`src/rtl/entrada_switch_ctrl.sv`:
```
// Button/switch front end for the Entrada stack: 2-flop sync, debounce, push/pop strobes, occupancy shadow.
// Optional sticky error flag port `err` is built when ENTRADA_ERR_FLAG_EN is defined.
module entrada_switch_ctrl #(
    parameter int unsigned DEBOUNCE_CYCLES = 50000,
    parameter int unsigned DEPTH           = 15
) (
    input  logic        clk,
    input  logic        reset,
    input  logic        btn_read_raw,
    input  logic        btn_write_raw,
    input  logic [15:0] sw_raw,
    output logic [15:0] _input,
    output logic        switchRead,
    output logic        switchWrite,
    output logic [3:0]  count,
    output logic        full,
    output logic        empty
`ifdef ENTRADA_ERR_FLAG_EN
    ,
    output logic        err
`endif
);

    localparam logic [15:0] DB_LAST   = 16'(DEBOUNCE_CYCLES - 1);
    localparam logic [3:0]  DEPTH_VAL = 4'(DEPTH);

    // Bit 0 is the push (read) button, bit 1 the pop (write) button.
    logic [1:0]       btn_meta_r;
    logic [1:0]       btn_sync_r;
    logic [15:0]      sw_meta_r;
    logic [15:0]      sw_sync_r;
    logic [1:0]       stable_r;
    logic [1:0]       stable_d_r;
    logic [1:0]       req_r;
    logic [1:0][15:0] cnt_r;
    logic             rd_go_s;
    logic             wr_go_s;
    logic [3:0]       count_nxt_s;

    // Two-flop synchronizers for buttons and switches.
    always_ff @(posedge clk) begin
        if (reset) begin
            btn_meta_r <= 2'b00;
            btn_sync_r <= 2'b00;
            sw_meta_r  <= 16'h0000;
            sw_sync_r  <= 16'h0000;
        end else begin
            btn_meta_r <= {btn_write_raw, btn_read_raw};
            btn_sync_r <= btn_meta_r;
            sw_meta_r  <= sw_raw;
            sw_sync_r  <= sw_meta_r;
        end
    end

    // Debounce each button and register a one-cycle request on an accepted rising level.
    always_ff @(posedge clk) begin
        if (reset) begin
            stable_r   <= 2'b00;
            stable_d_r <= 2'b00;
            req_r      <= 2'b00;
            cnt_r      <= '0;
        end else begin
            for (int i = 0; i < 2; i++) begin
                if (btn_sync_r[i] == stable_r[i]) begin
                    cnt_r[i] <= 16'd0;
                end else if (cnt_r[i] == DB_LAST) begin
                    stable_r[i] <= btn_sync_r[i];
                    cnt_r[i]    <= 16'd0;
                end else begin
                    cnt_r[i] <= cnt_r[i] + 16'd1;
                end
            end
            stable_d_r <= stable_r;
            req_r      <= stable_r & ~stable_d_r;
        end
    end

    // Arbitrate requests against occupancy; simultaneous requests cancel each other.
    always_comb begin
        rd_go_s     = 1'b0;
        wr_go_s     = 1'b0;
        count_nxt_s = count;
        case (req_r)
            2'b01: begin
                if (!full) begin
                    rd_go_s     = 1'b1;
                    count_nxt_s = count + 4'd1;
                end else begin
                    rd_go_s = 1'b0;
                end
            end
            2'b10: begin
                if (!empty) begin
                    wr_go_s     = 1'b1;
                    count_nxt_s = count - 4'd1;
                end else begin
                    wr_go_s = 1'b0;
                end
            end
            default: begin
                rd_go_s = 1'b0;
                wr_go_s = 1'b0;
            end
        endcase
    end

    // Registered strobes, switch snapshot and occupancy flags.
    always_ff @(posedge clk) begin
        if (reset) begin
            _input      <= 16'h0000;
            switchRead  <= 1'b0;
            switchWrite <= 1'b0;
            count       <= 4'd0;
            full        <= 1'b0;
            empty       <= 1'b1;
        end else begin
            switchRead  <= rd_go_s;
            switchWrite <= wr_go_s;
            count       <= count_nxt_s;
            full        <= (count_nxt_s == DEPTH_VAL);
            empty       <= (count_nxt_s == 4'd0);
            if (rd_go_s) begin
                _input <= sw_sync_r;
            end
        end
    end

`ifdef ENTRADA_ERR_FLAG_EN
    logic drop_s;
    assign drop_s = (req_r[0] & req_r[1]) | (req_r[0] & full) | (req_r[1] & empty);

    // Sticky flag for any request that was dropped.
    always_ff @(posedge clk) begin
        if (reset) begin
            err <= 1'b0;
        end else if (drop_s) begin
            err <= 1'b1;
        end
    end
`endif

endmodule

```
`config.mk`:
```
export PLATFORM = ihp-sg13g2
export DESIGN_NAME = entrada_switch_ctrl
export DESIGN_NICKNAME = d
export VERILOG_FILES = /design/src/rtl/entrada_switch_ctrl.sv
export SDC_FILE = /design/constraint.sdc
export NUM_CORES = 1
export LEC_CHECK = 0
export BUFFER_PORTS_ARGS = -buffer_cell sg13g2_buf_2
export CAP_MARGIN = 5
export CELL_PAD_IN_SITES_DETAIL_PLACEMENT = 0
export CELL_PAD_IN_SITES_GLOBAL_PLACEMENT = 2
export CORE_ASPECT_RATIO = 1.25
export CORE_UTILIZATION = 44
export DETAILED_ROUTE_END_ITERATION = 12
export MAX_ROUTING_LAYER = Metal4
export PLACE_DENSITY = 0.84
export SLEW_MARGIN = 20
export SYNTH_ARGS = -nofsm -noshare
export SYNTH_HDL_FRONTEND = slang
export SYNTH_SLANG_ARGS = --single-unit
export TNS_END_PERCENT = 1
```
`constraint.sdc`:
```
create_clock -name clk -period 3.2 [get_ports clk]
set_input_delay 0.48 -clock clk [delete_from_list [all_inputs] [get_ports clk]]
set_output_delay 0.48 -clock clk [all_outputs]
set_load 0.03 [all_outputs]
```
`ihp-sg13g2_excerpts/config.mk`:
```
# Some lines of ihp-sg13g2/config.mk
# A value set with ?= is a default, which the design's own settings replace.
export DONT_USE_CELLS += \
sg13g2_lgcp_1 \
sg13g2_sighold \
sg13g2_slgcp_1 \
sg13g2_dfrbp_2
export MIN_ROUTING_LAYER    ?= Metal2
export MAX_ROUTING_LAYER    ?= Metal5
```
`ihp-sg13g2_excerpts/tech.lef`:
```
# Some lines of ihp-sg13g2/lef/sg13g2_tech.lef
LAYER Metal1
  TYPE ROUTING ;
  DIRECTION HORIZONTAL ;
  PITCH 0.42 ;
  WIDTH 0.16 ;
END Metal1
LAYER Metal2
  TYPE ROUTING ;
  DIRECTION VERTICAL ;
  PITCH 0.48 ;
  WIDTH 0.20 ;
END Metal2
LAYER Metal3
  TYPE ROUTING ;
  DIRECTION HORIZONTAL ;
  PITCH 0.42 ;
  WIDTH 0.20 ;
END Metal3
LAYER Metal4
  TYPE ROUTING ;
  DIRECTION VERTICAL ;
  PITCH 0.48 ;
  WIDTH 0.20 ;
END Metal4
LAYER Metal5
  TYPE ROUTING ;
  DIRECTION HORIZONTAL ;
  PITCH 0.42 ;
  WIDTH 0.20 ;
END Metal5
# Some lines of ihp-sg13g2/lef/sg13g2_stdcell.lef
SITE CoreSite
  CLASS CORE ;
  SIZE 0.48 BY 3.78 ;
END CoreSite
```
`ihp-sg13g2_excerpts/setRC.tcl`:
```
# Some lines of ihp-sg13g2/setRC.tcl
# Resistance in kohm and capacitance in pF, per um of wire. Final timing uses extracted values instead.
set_layer_rc -layer Metal2 -resistance 2.53519E-03 -capacitance 1.69121E-04
set_layer_rc -layer Metal3 -resistance 1.54329E-03 -capacitance 1.82832E-04
set_layer_rc -layer Metal4 -resistance 6.31424E-04 -capacitance 1.66454E-04
set_layer_rc -layer Metal5 -resistance 6.84051E-04 -capacitance 8.57431E-05
set_wire_rc -signal -resistance 2.07259E-03 -capacitance 1.73072E-04
set_wire_rc -clock -resistance 2.48603E-03 -capacitance 1.44812E-04
```
`ihp-sg13g2_excerpts/cells.lib`:
```
/* An excerpt, not the whole library; the values are those that the flow read. It holds, for a
   selection of cell families, the type with the most total area after synthesis of run 1. Some
   cells of the worst setup path after layout of run 1 are included. Some of that path's arcs have
   their delay table, with only the index points near the path's slews and loads. The other tables
   are samples, cut to their first index points. Other cells, attributes and tables are omitted. */
/* ihp-sg13g2/lib/sg13g2_stdcell_typ_1p20V_25C.lib */
library (sg13g2_stdcell_typ_1p20V_25C) {
  delay_model : table_lookup;
  capacitive_load_unit (1,pf);
  leakage_power_unit : "1pW";
  time_unit : "1ns";
  voltage_unit : "1V";
  nom_temperature : 25;
  nom_voltage : 1.2;
  operating_conditions (sg13g2_stdcell_typ_1p20V_25C) {
    process : 1;
    temperature : 25;
    voltage : 1.2;
  }
  power_lut_template (POWER_7x7ds1) {
    variable_1 : input_transition_time;
    variable_2 : total_output_net_capacitance;
  }
  lu_table_template (TIMING_DELAY_7x7ds1) {
    variable_1 : input_net_transition;
    variable_2 : total_output_net_capacitance;
  }
  power_lut_template (passive_POWER_7x1ds1) {
    variable_1 : input_transition_time;
  }
  cell (sg13g2_a21oi_1) {
    area : 9.072;
    cell_leakage_power : 114.477;
    pin (Y) {
      direction : "output";
      function : "!((A1*A2)+B1)";
    }
    pin (A1) {
      direction : "input";
      capacitance : 0.00301392;
      rise_capacitance : 0.00298592;
      fall_capacitance : 0.00304192;
    }
    pin (A2) {
      direction : "input";
      capacitance : 0.00304949;
      rise_capacitance : 0.00309582;
      fall_capacitance : 0.00300316;
    }
    pin (B1) {
      direction : "input";
      capacitance : 0.00287829;
      rise_capacitance : 0.0029488;
      fall_capacitance : 0.00280779;
    }
  }
  cell (sg13g2_buf_1) {
    area : 7.2576;
    pin (X) {
      direction : "output";
      function : "A";
      timing () {
        related_pin : "A";
        timing_sense : positive_unate;
        timing_type : combinational;
        cell_rise (TIMING_DELAY_7x7ds1) {
          index_1 ("0.0966, 0.174");
          index_2 ("0.0234, 0.039");
          values ( \
            "0.149228, 0.192875", \
            "0.170779, 0.214343" \
          );
        }
      }
    }
    pin (A) {
      direction : "input";
      capacitance : 0.00226339;
      rise_capacitance : 0.00229273;
      fall_capacitance : 0.00223405;
    }
  }
  cell (sg13g2_dfrbpq_1) {
    area : 48.9888;
    cell_leakage_power : 510.516;
    pin (Q) {
      direction : "output";
      function : "IQ";
      timing () {
        related_pin : "CLK";
        timing_sense : non_unate;
        timing_type : rising_edge;
        cell_rise (TIMING_DELAY_7x7ds1) {
          index_1 ("0.0186, 0.0966, 0.174");
          index_2 ("0.001, 0.0234, 0.039");
          values ( \
            "0.156312, 0.221556, 0.264872", \
            "0.193883, 0.259702, 0.303134", \
            "0.219552, 0.28525, 0.328671" \
          );
        }
      }
    }
    pin (CLK) {
      direction : "input";
      capacitance : 0.00276968;
      rise_capacitance : 0.00296935;
      fall_capacitance : 0.00253673;
      internal_power () {
        rise_power (passive_POWER_7x1ds1) {
          index_1 ("0.0186, 0.0966, 0.174");
          values ( \
            "0.0110468, 0.0106605, 0.0106869" \
          );
        }
      }
    }
    pin (D) {
      direction : "input";
      capacitance : 0.00141962;
      rise_capacitance : 0.00140953;
      fall_capacitance : 0.00142972;
    }
    pin (RESET_B) {
      direction : "input";
      capacitance : 0.00508666;
      rise_capacitance : 0.00509659;
      fall_capacitance : 0.00507838;
    }
    ff (IQ,IQN) {
      clear : "RESET_B'";
      clocked_on : "CLK";
      next_state : "D";
    }
  }
  cell (sg13g2_nand2_1) {
    area : 7.2576;
    cell_leakage_power : 81.2456;
    pin (Y) {
      direction : "output";
      function : "!(A*B)";
    }
    pin (A) {
      direction : "input";
      capacitance : 0.00288593;
      rise_capacitance : 0.00292764;
      fall_capacitance : 0.00284422;
    }
    pin (B) {
      direction : "input";
      capacitance : 0.00297812;
      rise_capacitance : 0.00309603;
      fall_capacitance : 0.0028602;
    }
  }
  cell (sg13g2_nand2b_1) {
    area : 9.072;
    pin (Y) {
      direction : "output";
      function : "!(!A_N*B)";
      timing () {
        related_pin : "B";
        timing_sense : negative_unate;
        timing_type : combinational;
        cell_rise (TIMING_DELAY_7x7ds1) {
          index_1 ("0.0966, 0.174");
          index_2 ("0.001, 0.0234");
          values ( \
            "0.0523392, 0.133828", \
            "0.0661732, 0.168479" \
          );
        }
      }
    }
    pin (A_N) {
      direction : "input";
      capacitance : 0.00224218;
      rise_capacitance : 0.0022721;
      fall_capacitance : 0.00221226;
    }
    pin (B) {
      direction : "input";
      capacitance : 0.00302537;
      rise_capacitance : 0.00314371;
      fall_capacitance : 0.00290704;
    }
  }
  cell (sg13g2_nor2_1) {
    area : 7.2576;
    pin (Y) {
      direction : "output";
      function : "!(A+B)";
      timing () {
        related_pin : "A";
        timing_sense : negative_unate;
        timing_type : combinational;
        cell_fall (TIMING_DELAY_7x7ds1) {
          index_1 ("0.0966, 0.174, 0.3294");
          index_2 ("0.001, 0.0234");
          values ( \
            "0.0514367, 0.123247", \
            "0.0665129, 0.158645", \
            "0.0866908, 0.21205" \
          );
        }
      }
    }
    pin (A) {
      direction : "input";
      capacitance : 0.00304068;
      rise_capacitance : 0.00301218;
      fall_capacitance : 0.00306918;
    }
    pin (B) {
      direction : "input";
      capacitance : 0.00291906;
      rise_capacitance : 0.00299277;
      fall_capacitance : 0.00284534;
    }
  }
  cell (sg13g2_nor2b_1) {
    area : 9.072;
    cell_leakage_power : 130.258;
    pin (Y) {
      direction : "output";
      function : "!(A+!B_N)";
      internal_power () {
        related_pin : "B_N";
        rise_power (POWER_7x7ds1) {
          index_1 ("0.0186, 0.0966");
          index_2 ("0.001, 0.0234, 0.039");
          values ( \
            "0.00436584, 0.0045332, 0.00452125", \
            "0.00426615, 0.00448037, 0.00457411" \
          );
        }
      }
    }
    pin (A) {
      direction : "input";
      capacitance : 0.00292348;
      rise_capacitance : 0.00299738;
      fall_capacitance : 0.00284958;
    }
    pin (B_N) {
      direction : "input";
      capacitance : 0.00226593;
      rise_capacitance : 0.00229613;
      fall_capacitance : 0.00223574;
    }
  }
  cell (sg13g2_nor4_1) {
    area : 10.8864;
    pin (Y) {
      direction : "output";
      function : "!(A+B+C+D)";
      timing () {
        related_pin : "D";
        timing_sense : negative_unate;
        timing_type : combinational;
        cell_rise (TIMING_DELAY_7x7ds1) {
          index_1 ("0.0966, 0.174, 0.3294");
          index_2 ("0.001, 0.0234");
          values ( \
            "0.0957404, 0.36616", \
            "0.114737, 0.393262", \
            "0.142229, 0.450934" \
          );
        }
      }
    }
    pin (A) {
      direction : "input";
      capacitance : 0.00298675;
      rise_capacitance : 0.0029524;
      fall_capacitance : 0.00302109;
    }
    pin (B) {
      direction : "input";
      capacitance : 0.003003;
      rise_capacitance : 0.00299387;
      fall_capacitance : 0.00301212;
    }
    pin (C) {
      direction : "input";
      capacitance : 0.00297233;
      rise_capacitance : 0.00298617;
      fall_capacitance : 0.00295848;
    }
    pin (D) {
      direction : "input";
      capacitance : 0.00283259;
      rise_capacitance : 0.00292446;
      fall_capacitance : 0.00274073;
    }
  }
  cell (sg13g2_xor2_1) {
    area : 14.5152;
    cell_leakage_power : 184.817;
    pin (X) {
      direction : "output";
      function : "(A^B)";
    }
    pin (A) {
      direction : "input";
      capacitance : 0.00574527;
      rise_capacitance : 0.00581365;
      fall_capacitance : 0.00567688;
    }
    pin (B) {
      direction : "input";
      capacitance : 0.00513561;
      rise_capacitance : 0.00521677;
      fall_capacitance : 0.00505445;
    }
  }
}
```
; ---- Cells and area after synthesis of run 1, for the excerpt's cell types
[synth_cells_by_type]
columns = lib_cell, n, total_area_um2
row1 = dfrbpq_1, 98, 4800.9
row2 = nor2b_1, 43, 390.1
row3 = nand2_1, 48, 348.4
row4 = xor2_1, 23, 333.8
row5 = nor2_1, 40, 290.3
row6 = a21oi_1, 18, 163.3
row7 = buf_1, 9, 65.3
row8 = nand2b_1, 5, 45.4
row9 = nor4_1, 4, 43.5
row10 = other types (20), 69, 809.1
row11 = all cells, 357, 7290.2

; ---- Slew, load and delay along the final worst setup path of run 1
; Loads are pin plus wire capacitance. Wire resistance can move a delay away from a plain table lookup.
[layout_launch]
kind = register to register
launch_clock_arrival_ns = 0.2879
[layout_path_arcs]
columns = lib_cell, arc, edges, wire_delay_in_ns, input_transition_ns, fanout, output_load_pF, arc_delay_ns
row1 = dfrbpq_1, CLK to Q, rise to rise, 0.0000, 0.0288, 6, 0.0280, 0.2392
row2 = nand4_1, B to Y, rise to fall, 0.0004, 0.1195, 4, 0.0207, 0.2673
row3 = nor4_1, D to Y, fall to rise, 0.0003, 0.2560, 1, 0.0034, 0.1606
row4 = nand3_1, C to Y, rise to fall, 0.0000, 0.1504, 2, 0.0111, 0.1610
row5 = nand2b_1, B to Y, fall to rise, 0.0000, 0.1250, 5, 0.0222, 0.1414
row6 = buf_1, A to X, rise to rise, 0.0004, 0.1199, 7, 0.0328, 0.1818
row7 = nor2_1, A to Y, rise to fall, 0.0002, 0.1397, 1, 0.0033, 0.0684
[layout_capture]
arrival_ns = 1.5090
t_required_ns = 3.3720
setup_slack_ns = 1.8629

==> results by group, run 1 <==
Status
  • Status: finished with violations
  • Failing checks: fanout limit

Cells and area
  • Fin area: 9200 sq um
  • Antenna Cells: 0
  • Core Util, Final: 0.573
  • Area Growth Syn to Fin: 26.1%
  • Layout Nets: approximately 540
  • Share of layout cells above drive strength 1: 0.123
  • Multi-input logic area: 2320 sq um
  • Register area: 4800 sq um
  • Final Non-Filler Cells: 530
  • Fill cell count: 879

GRT
  • Grt peak-use layer: Metal2
  • Grt ovf: 0
  • Metal3 Use GR: 0.0710
  • GRT Resource Usage Total: 0.0694
  • Initial antenna violation count: 0
  • Grt Metal4 use: 0
  • Largest net degree at the start of global routing: 17
  • Vias in the first global route: 2658
  • First-pass GRT wire length: about 15000 microns
  • Grt Metal2 use: 0.137

Synth
  • Post-synth top area share: 0.659
  • Xor/xnor share of the synthesized area: 0.0677
  • Mapped Avg Cell Area: 20.4 sq um
  • Ranking of synthesized cells by area: dfrbpq_1, nor2b_1, nand2_1
  • Post-synthesis simple-gate area fraction: 0.212
  • Most frequent cells after synthesis: dfrbpq_1, nand2_1, nor2b_1
  • Area leader, netlist: dfrbpq_1
  • #FFs+latches synth: between 90 and 100
  • Mux contribution to synthesized area: 0.0124
  • Largest family of logic cells by synthesized area: simple AND/OR/NAND/NOR gates
  • Yosys warns: 1
  • Post-Syn Instances: 357
  • Library cells used by synthesis: 29
  • Post-synthesis sequential area ratio: 0.659
  • Post-synthesis compound-gate area fraction: 0.0266
  • Dominant synthesized flop cell: dfrbpq_1
  • Synth Cell Area: 7290 sq um
  • Top-count cell post-synth: dfrbpq_1

Setup path
  • Crit path DAT: 1510 ps
  • CP max stage cell: nand4_1
  • Critical path launch point type: flop
  • WP buf/inv: 1
  • Cells along the critical path: nand4_1 > nor4_1 > nand3_1 > nand2b_1 > buf_1 > nor2_1
  • Critical Path Sink Type: flop
  • CP required: 3370 ps
  • Worst-path maximum fanout: 7
  • CP max stage delay: 270 ps
  • Critical path type: reg2reg
  • Cell family with most CP delay: simple AND/OR/NAND/NOR gates

STA
  • Tcrit/Tclk final: 0.418
  • Final WS setup: about 1900 ps
  • Slew margin rel.: 0.898
  • Worst-Margin Slew: 256 ps
  • Worst hold slack: 223 ps
  • Clk_skew: 4.47 ps
  • RSZ-0062 raised after global routing: no
  • Max-fanout violation count: 1
  • Post-Route Setup TNS: 0 ps
  • Final hold vios: 0
  • Final setup vio count: 0
  • Fin crit period: 1340 ps
  • Max Slew Vio Count: 0
  • Achievable Freq: between 700 and 800 MHz

Clocking
  • Setup Fix Bufs, Post-CTS: 0
  • Post_cts resized: 0
  • Clock Tree Buf Depth: 2
  • Sink Count: 98
  • Root buffer selected by CTS: buf_8
  • Clock latency on the worst-skew pair: roughly 290 ps
  • TritonCTS clock tree: built
  • CTS Hold Bufs: 0
  • Total CTS buffers: 17
  • Htree depth: 4
  • Register clock-pin slew on the reported worst setup and hold paths: roughly 30 ps

Drt
  • Via/cell ratio: 4.72
  • Post-DRT Antenna Nets: 0
  • # DRC: 0
  • Routed via count: 2502
  • Drt first pass iters: 4
  • Initial drt markers: 56
  • WL/cell: 17.3 microns
  • Routed wire length: 9180 microns

Power
  • NetSw: 0.390 mW
  • P per Cell Area: 310 nW/um^2
  • Worst VDD drop: 2930 uV
  • Leak pwr: about 470 nW
  • Switching Fraction: 0.137
  • Logic pwr share: 0.016
  • Pint: roughly 2.5 mW
  • Total power: 2.85 mW
  • Clk pwr share: 0.394
  • Sequential Power Share: 0.590

Placed design
  • Dpl cells: 499
  • RePlAce Congestion: 0.553
  • Final HPWL DP: approximately 7000 microns
  • Worst slack at placement: 1620 ps
  • Placement Cell Area: 8370 sq um
  • # port buffers: 43

Job
  • Maxcap violations: 0

Floorplan
  • Row count: 37
  • Die ar.: approximately 27000 sq um
  • DIE HEIGHT: between 150 and 200 microns
  • # Taps: 0
  • Core box area: 16000 sq um
  • Initial Util: 0.454
  • I/O Pins: 44
  • Die width: 150 microns

Worst hold path
  • HP Class: reg2reg
==> cell type report <==
class | instances | area share
sequential | 98 | 0.522
timing repair buffer | 59 | 0.0551
clock buffer | 17 | 0.0815
inverter | 5 | 0.00296
clock inverter | 14 | 0.00829
tie | 98 | 0.0773
multi-input combinational | 239 | 0.253
==> registers in the layout (all words and copies together) (netlist names) <==
| register | flops |
|---|---|
| sw_sync_r | 16 |
| count | 4 |
| switchRead | 1 |
| btn_meta_r | 2 |
| sw_meta_r | 16 |
| cnt_r | 32 |
| req_r | 2 |
| switchWrite | 1 |
| btn_sync_r | 2 |
| stable_r | 2 |
| _input | 16 |
| full | 1 |
| empty | 1 |
| stable_d_r | 2 |
==> worst register-to-register path, stage delays in order, from the launching register on <==
cell,delay [ps]
dfrbpq_1,240
nand4_1,270
nor4_1,160
nand3_1,160
nand2b_1,140
buf_1,180
nor2_1,70
==> cell usage in the layout, fill, tap and decap left out, types with 5 or more instances in the layout <==
cell type	synthesis	layout
nand2_1	48	48
buf_16	0	16
and2_1	5	5
buf_2	3	43
inv_1	5	19
nor2_1	40	40
nand2b_1	5	5
buf_1	9	16
tiehi	1	98
nor3_1	5	5
nor2b_1	43	43
mux2_1	5	5
xor2_1	23	23
nand3_1	9	9
xnor2_1	11	11
a21oi_1	18	18
nand4_1	7	7
dfrbpq_1	98	98
==> worst paths after layout <==
check / start / to / slack (ps) / cells after the start
setup / recovery: cnt_r[0] / cnt_r[11] / 1860 / 6
hold / removal: stable_d_r[1] / req_r[1] / 220 / 1
setup reg to reg: cnt_r[0] / cnt_r[11] / 1860 / 6
hold reg to reg: stable_d_r[1] / req_r[1] / 220 / 1
==> metal layers <==
layer	wire length (microns)	share of wire
Metal3	3490	0.38
Metal4	119	0.013
Metal2	5570	0.61
Metal5	0	0
==> power by group through the flow <==
stage               Combinational [mW]  Clock [mW]  Sequential, mW
floorplan                       0.0307           0            1.69
global placement                0.0432           0            1.70
detailed placement              0.0434           0            1.70
CTS                             0.0436        1.15            1.68
global route                    0.0514        1.19            1.68
finish                          0.0446        1.12            1.68
==> cell families (layout without fill, tap and decap cells) <==
group,Yosys count,count (layout)
AOI/OAI and AO/OA,21,21
buffers and inverters,19,95
DFF,98,98
and+or+nand+nor,179,179
other,1,98
xor gates and xnor gates,34,34
muxes,5,5
Power figures use the tool's default switching activity.
==> run 2: changes to the inputs <==
--- a/config.mk
+++ b/config.mk
@@ -10,10 +10,10 @@
 export CELL_PAD_IN_SITES_DETAIL_PLACEMENT = 0
 export CELL_PAD_IN_SITES_GLOBAL_PLACEMENT = 2
 export CORE_ASPECT_RATIO = 1.25
-export CORE_UTILIZATION = 44
+export CORE_UTILIZATION = 41
 export DETAILED_ROUTE_END_ITERATION = 12
 export MAX_ROUTING_LAYER = Metal4
-export PLACE_DENSITY = 0.84
+export PLACE_DENSITY = 0.78
 export SLEW_MARGIN = 20
 export SYNTH_ARGS = -nofsm -noshare
 export SYNTH_HDL_FRONTEND = slang
==> constraint.sdc (replaced) <==
create_clock -name clk -period 1.25 [get_ports clk]
set_input_delay 0.1875 -clock clk [delete_from_list [all_inputs] [get_ports clk]]
set_output_delay 0.1875 -clock clk [all_outputs]
set_load 0.03 [all_outputs]
==> run 2 against run 1 <==
Against the previous run: the flow still finishes with violations (fanout limit); worst setup slack worse by 1800 ps; register-to-register slack lost 1800 ps; design area increased by 0.77%; die area increased by 5.7%; sequential share of layout area down 0.40 points; clock skew shrank 1.0 ps; core utilization fell by 4.3 points; first-iteration DRC count up 54%; global-route usage barely moved; critical path type unchanged.
==> results by group, run 2 (synthesis results as in run 1) <==
Drt
  • Initial drt markers: 86 (+54%)
  • Metal2 Wirelength: 5930 microns (+6.3%)
  • Routed wire length: 9520 microns (+3.7%)
  • Routed wl Metal3: 3590 microns (+2.8%)
  • Metal4 WL: 7 microns (-94%)
  • Drt first pass iters: 4 (unchanged)
  • Post-DRT Antenna Nets: 0 (unchanged)
  • WL/cell: 17.7 microns (+2.1%)
  • Via/cell ratio: 4.61 (-2.3%)
  • Routed via count: 2482 (-0.80%)
  • # DRC: 0 (unchanged)

Clocking
  • Root buffer selected by CTS: buf_8
  • TritonCTS clock tree: built
  • Sink Count: 98 (unchanged)
  • Htree depth: 4 (unchanged)
  • Clock Tree Buf Depth: 2 (unchanged)
  • Register clock-pin slew on the reported worst setup and hold paths: 30 ps (about the same)
  • Total CTS buffers: 17 (unchanged)
  • CTS Hold Bufs: 0 (unchanged)
  • Clock latency on the worst-skew pair: 290 ps (about the same)

Cells and area
  • Antenna Cells: 0 (unchanged)
  • Fill cell count: 964 (+9.7%)
  • Reg with most FFs: cnt_r
  • Most frequent cells in the layout: dfrbpq_1, tiehi, nand2_1
  • Number of flip-flops in the largest register: 32 (unchanged)
  • Share of layout cells above drive strength 1: 0.126 (+0.00375)
  • Area Growth Syn to Fin: 27.1%
  • Final Non-Filler Cells: 538 (+1.5%)
  • Layout Nets: 546 (+1.5%)

STA
  • Max-fanout violation count: 1 (unchanged)
  • Worst-Margin Slew: 229 ps (-26.8 ps)
  • Slew margin rel.: 0.909 (+0.0107)
  • Final hold vios: 0 (unchanged)
  • Clk_skew: 3.43 ps (-1.04 ps)
  • Post-Route Setup TNS: 0 ps (unchanged)
  • Final setup vio count: 0 (unchanged)
  • Fin crit period: 1150 ps (-187 ps)
  • RSZ-0062 raised after global routing: no
  • Max Slew Vio Count: 0 (unchanged)
  • Tcrit/Tclk final: 0.920 (+0.502)
  • Worst hold slack: 42.3 ps (-181 ps)
  • Achievable Freq: 870 MHz (+16%)

Floorplan
  • I/O Pins: 44 (unchanged)
  • Row count: 39 (+5.4%)
  • DIE HEIGHT: 184 microns (+2.9%)
  • Initial Util: 0.417 (-0.0373)
  • # Taps: 0 (unchanged)
  • Core box area: 17500 sq um (+8.9%)
  • Die ar.: 28400 sq um (+5.7%)
  • Die width: 154 microns (+2.8%)

Placed design
  • Final HPWL DP: 7320 microns (+4.3%)
  • RePlAce Congestion: 0.559 (+1.1%)
  • Dpl cells: 507 (+1.6%)
  • # port buffers: 43 (unchanged)

Power
  • Leak pwr: 561 nW (+19%)
  • Logic pwr share: 0.016 (about the same)
  • Pint: 6.29 mW (+160%)
  • Total power: 7.29 mW (+160%)
  • Worst VDD drop: 6060 uV (+110%)
  • Switching Fraction: 0.137 (-0.000435)
  • NetSw: 0.995 mW (+160%)
  • P per Cell Area: 786 nW/um^2 (+150%)
  • Sequential Power Share: 0.590 (about the same)
  • Clk pwr share: 0.394 (about the same)

GRT
  • Vias in the first global route: 2655 (-0.11%)
  • GRT Resource Usage Total: 0.0695 (about the same)
  • First-pass GRT wire length: 15900 microns (+3.7%)
  • Initial antenna violation count: 0 (unchanged)
  • Largest net degree at the start of global routing: 17 (unchanged)
  • Grt ovf: 0 (unchanged)

Worst hold path
  • Min-Delay Startpoint: sw_raw[6]
  • HP Class: in2reg
  • Hold depth: 2 (+1)
  • Hold Path Sink: sw_meta_r[6]

Setup path
  • Crit path DAT: 1320 ps (-190 ps)
  • Critical path type: reg2reg
  • Worst-path maximum fanout: 4 (-3)
  • Reg2Reg Depth: 5 (-1)
  • CP required: 1420 ps (-1950 ps)
  • Critical Path Sink Type: flop
  • Worst R2R Start: cnt_r[5]
  • Worst R2R End: cnt_r[15]
  • Flop-to-flop setup slack: 100 ps (-1760 ps)
  • Crit path from: cnt_r[5]
  • Critical path launch point type: flop

Status
  • Status: finished with violations
  • Failing checks: fanout limit

Job
  • Maxcap violations: 0 (unchanged)
[run 2: cell count changes in the layout (fill, tap and decap cells not counted), sizes merged]
cell	before	now
buf	76	84
[run 2: worst max-delay path by stage]
stage                end  slack [ps]  depth (start not counted)
3_3_place_gp   cnt_r[12]         150                          5
4_1_cts        cnt_r[11]          90                          7
5_1_grt        cnt_r[11]           4                          7
6_report       cnt_r[15]         100                          5
3_5_place_dp   cnt_r[11]         120                          7
2_1_floorplan  cnt_r[27]         140                          7
[run 2: repair_timing]
item	4_1_cts	5_1_grt
gates resized for setup	0	1
setup buffers	0	0
endpoints found under the hold margin	0	0
endpoints found under the setup margin	0	3
[run 2: layer usage]
layer,global-route usage,share of wire,vias up
Metal3,0.0696,0.38,8
Metal2,0.139,0.62,981
Metal5,-,0,-
Metal4,0,0.00074,0
Metal1,-,-,1493
[run 2: metrics by stage]
step                utilization  instance area [sq um]  setup slack (ps)
finish                    0.530                   9270               100
global route              0.530                   9270              3.86
CTS                       0.530                   9260              88.6
detailed placement        0.483                   8440               116
global placement          0.483                   8440               155
floorplan                     -                   7990               143
[run 2: area by class of cell]
class                      count  area, sq um  share of cell area
clock buffer                  17          749              0.0809
clock inverter                14         76.2             0.00822
inverter                       5         27.2             0.00294
multi-input combinational    239         2330               0.251
sequential                    98         4800               0.518
tie                           98          711              0.0768
timing repair buffer          67          573              0.0619
[run 2: critical path: stages, from the launching register on]
cell      delay, ps
dfrbpq_1        230
nand4_1         240
nor4_2          250
nand3_1         140
xor2_1          120
nor2_1           60
[run 2: power groups by stage]
stage / sequential (mW) / combinational (mW) / clock [mW]
after detailed placement: 4.34 / 0.116 / 0
after floorplan: 4.34 / 0.0785 / 0
after global routing: 4.30 / 0.137 / 3.06
final: 4.30 / 0.117 / 2.87
after global placement: 4.34 / 0.115 / 0
after CTS: 4.30 / 0.116 / 2.94
==> run 3: changes to the inputs <==
--- a/config.mk
+++ b/config.mk
@@ -14,6 +14,7 @@
 export DETAILED_ROUTE_END_ITERATION = 12
 export MAX_ROUTING_LAYER = Metal4
 export PLACE_DENSITY = 0.78
+export REMOVE_ABC_BUFFERS = 1
 export SLEW_MARGIN = 20
 export SYNTH_ARGS = -nofsm -noshare
 export SYNTH_HDL_FRONTEND = slang
==> run 3 against run 2 <==
Against the previous run: the flow still finishes with violations (fanout limit); die area did not move; cell count fell by 0.19%; design area barely moved; flip-flop and latch count did not move; clock skew barely moved; critical path type unchanged; largest cell class unchanged.
==> results by group, run 3 (synthesis results as in run 1) <==
Placed design
  • Worst slack at placement: 92.6 ps (-23.7 ps)
  • Placement Cell Area: 8440 sq um (about the same)
  • RePlAce Congestion: 0.567 (+1.4%)
  • Final HPWL DP: 7230 microns (-1.4%)
  • Dpl cells: 506 (-0.20%)
  • # port buffers: 43 (unchanged)

Cells and area
  • Area Growth Syn to Fin: 27.2% (about the same)
  • Most frequent cells in the layout: dfrbpq_1, tiehi, nand2_1
  • Antenna Cells: 0 (unchanged)
  • Number of flip-flops in the largest register: 32 (unchanged)
  • Layout Nets: 545 (-0.18%)
  • Share of layout cells above drive strength 1: 0.136 (+0.00955)
  • Core Util, Final: 0.531 (about the same)
  • Final Non-Filler Cells: 537 (-0.19%)
  • Fin area: 9270 sq um (about the same)
  • Reg with most FFs: cnt_r

GRT
  • Largest net degree at the start of global routing: 17 (unchanged)
  • First-pass GRT wire length: 16300 microns (+2.4%)
  • Vias in the first global route: 2760 (+4.0%)
  • Grt ovf: 0 (unchanged)
  • GRT Resource Usage Total: 0.0704 (+0.000975)
  • Initial antenna violation count: 0 (unchanged)

Floorplan
  • DIE HEIGHT: 184 microns (unchanged)
  • Die ar.: 28400 sq um (unchanged)
  • Initial Util: 0.417 (unchanged)
  • # Taps: 0 (unchanged)
  • Core box area: 17500 sq um (unchanged)
  • I/O Pins: 44 (unchanged)
  • Die width: 154 microns (unchanged)
  • Row count: 39 (unchanged)

Clocking
  • Clock Tree Buf Depth: 2 (unchanged)
  • Root buffer selected by CTS: buf_8
  • Sink Count: 98 (unchanged)
  • Post_cts resized: 0 (unchanged)
  • Register clock-pin slew on the reported worst setup and hold paths: 30 ps (about the same)
  • Total CTS buffers: 17 (unchanged)
  • Clock latency on the worst-skew pair: 290 ps (about the same)
  • TritonCTS clock tree: built
  • Setup Fix Bufs, Post-CTS: 0 (unchanged)
  • CTS Hold Bufs: 0 (unchanged)
  • Htree depth: 4 (unchanged)

Drt
  • Routed via count: 2510 (+1.1%)
  • WL/cell: 18.0 microns (+1.6%)
  • Initial drt markers: 108 (+26%)
  • Routed wire length: 9650 microns (+1.4%)
  • Drt first pass iters: 4 (unchanged)
  • Via/cell ratio: 4.67 (+1.3%)
  • Post-DRT Antenna Nets: 0 (unchanged)
  • # DRC: 0 (unchanged)

STA
  • RSZ-0062 raised after global routing: no
  • Max Slew Vio Count: 0 (unchanged)
  • Slew margin rel.: 0.914 (+0.00499)
  • Clk_skew: 3.25 ps (-0.182 ps)
  • Fin crit period: 1130 ps (-20.1 ps)
  • Worst hold slack: 42.5 ps (+0.223 ps)
  • Max-fanout violation count: 1 (unchanged)
  • Worst-Margin Slew: 217 ps (-12.5 ps)
  • Final WS setup: 120 ps (+20.1 ps)
  • Final setup vio count: 0 (unchanged)
  • Post-Route Setup TNS: 0 ps (unchanged)
  • Final hold vios: 0 (unchanged)
  • Achievable Freq: 885 MHz (+1.8%)
  • Tcrit/Tclk final: 0.904 (-0.0161)

Setup path
  • Crit path DAT: 1300 ps (-20 ps)
  • CP required: 1420 ps (about the same)
  • Critical Path Sink Type: flop
  • Worst-path maximum fanout: 8 (+4)
  • Critical path launch point type: flop
  • Critical path type: reg2reg

Power
  • Leak pwr: 558 nW (-0.42%)
  • Clk pwr share: 0.395 (about the same)
  • Pint: 6.29 mW (about the same)
  • Total power: 7.30 mW (+0.22%)
  • NetSw: 1.01 mW (+1.5%)
  • Worst VDD drop: 9170 uV (+51%)
  • Logic pwr share: 0.016 (about the same)
  • P per Cell Area: 787 nW/um^2 (+0.14%)
  • Switching Fraction: 0.138 (+0.00173)
  • Sequential Power Share: 0.589 (about the same)

Status
  • Failing checks: fanout limit
  • Status: finished with violations

Worst hold path
  • HP Class: in2reg

Job
  • Maxcap violations: 0 (unchanged)
-- run 3: cell types whose count changed in the layout (fill, tap and decap cells not counted), sizes merged --
| cell | previous run | this run |
|---|---|---|
| buf | 84 | 83 |
-- run 3: worst paths after layout --
check	from	endpoint	slack [ps]	depth (start not counted)
hold reg to reg	stable_d_r[1]	req_r[1]	230	1
hold / removal	sw_raw[10]	sw_meta_r[10]	40	2
setup reg to reg	cnt_r[16]	cnt_r[31]	120	5
setup / recovery	cnt_r[16]	cnt_r[31]	120	5
-- run 3: cell type report --
type / instances / area [sq um]
Multi-Input combinational cell: 239 / 2330
Clock buffer: 17 / 749
Fill cell: 989 / 8200
Timing Repair Buffer: 66 / 579
Inverter: 5 / 27.2
Sequential cell: 98 / 4800
Tie cell: 98 / 711
Clock inverter: 14 / 76.2
-- run 3: routing by layer --
layer,wire length (microns),share of wire,GRT usage,up-vias
Metal5,0,0,-,-
Metal4,69,0.0071,0.000161,0
Metal3,3900,0.40,0.0763,16
Metal2,5680,0.59,0.133,1006
Metal1,-,-,-,1488
-- run 3: power by group through the flow --
stage                     logic [mW]  clock network (mW)  registers [mW]
after floorplan               0.0628                   0            4.34
after global placement         0.116                   0            4.34
after detailed placement       0.116                   0            4.34
after CTS                      0.117                2.96            4.30
after global routing           0.136                3.09            4.30
final                          0.118                2.88            4.30
-- run 3: worst max-delay path, cell delays in order (launching register included) --
cell and delay [ps]:
dfrbpq_1 220, and4_1 170, and4_2 260, nand4_1 170, xor2_1 140, nor2_2 50
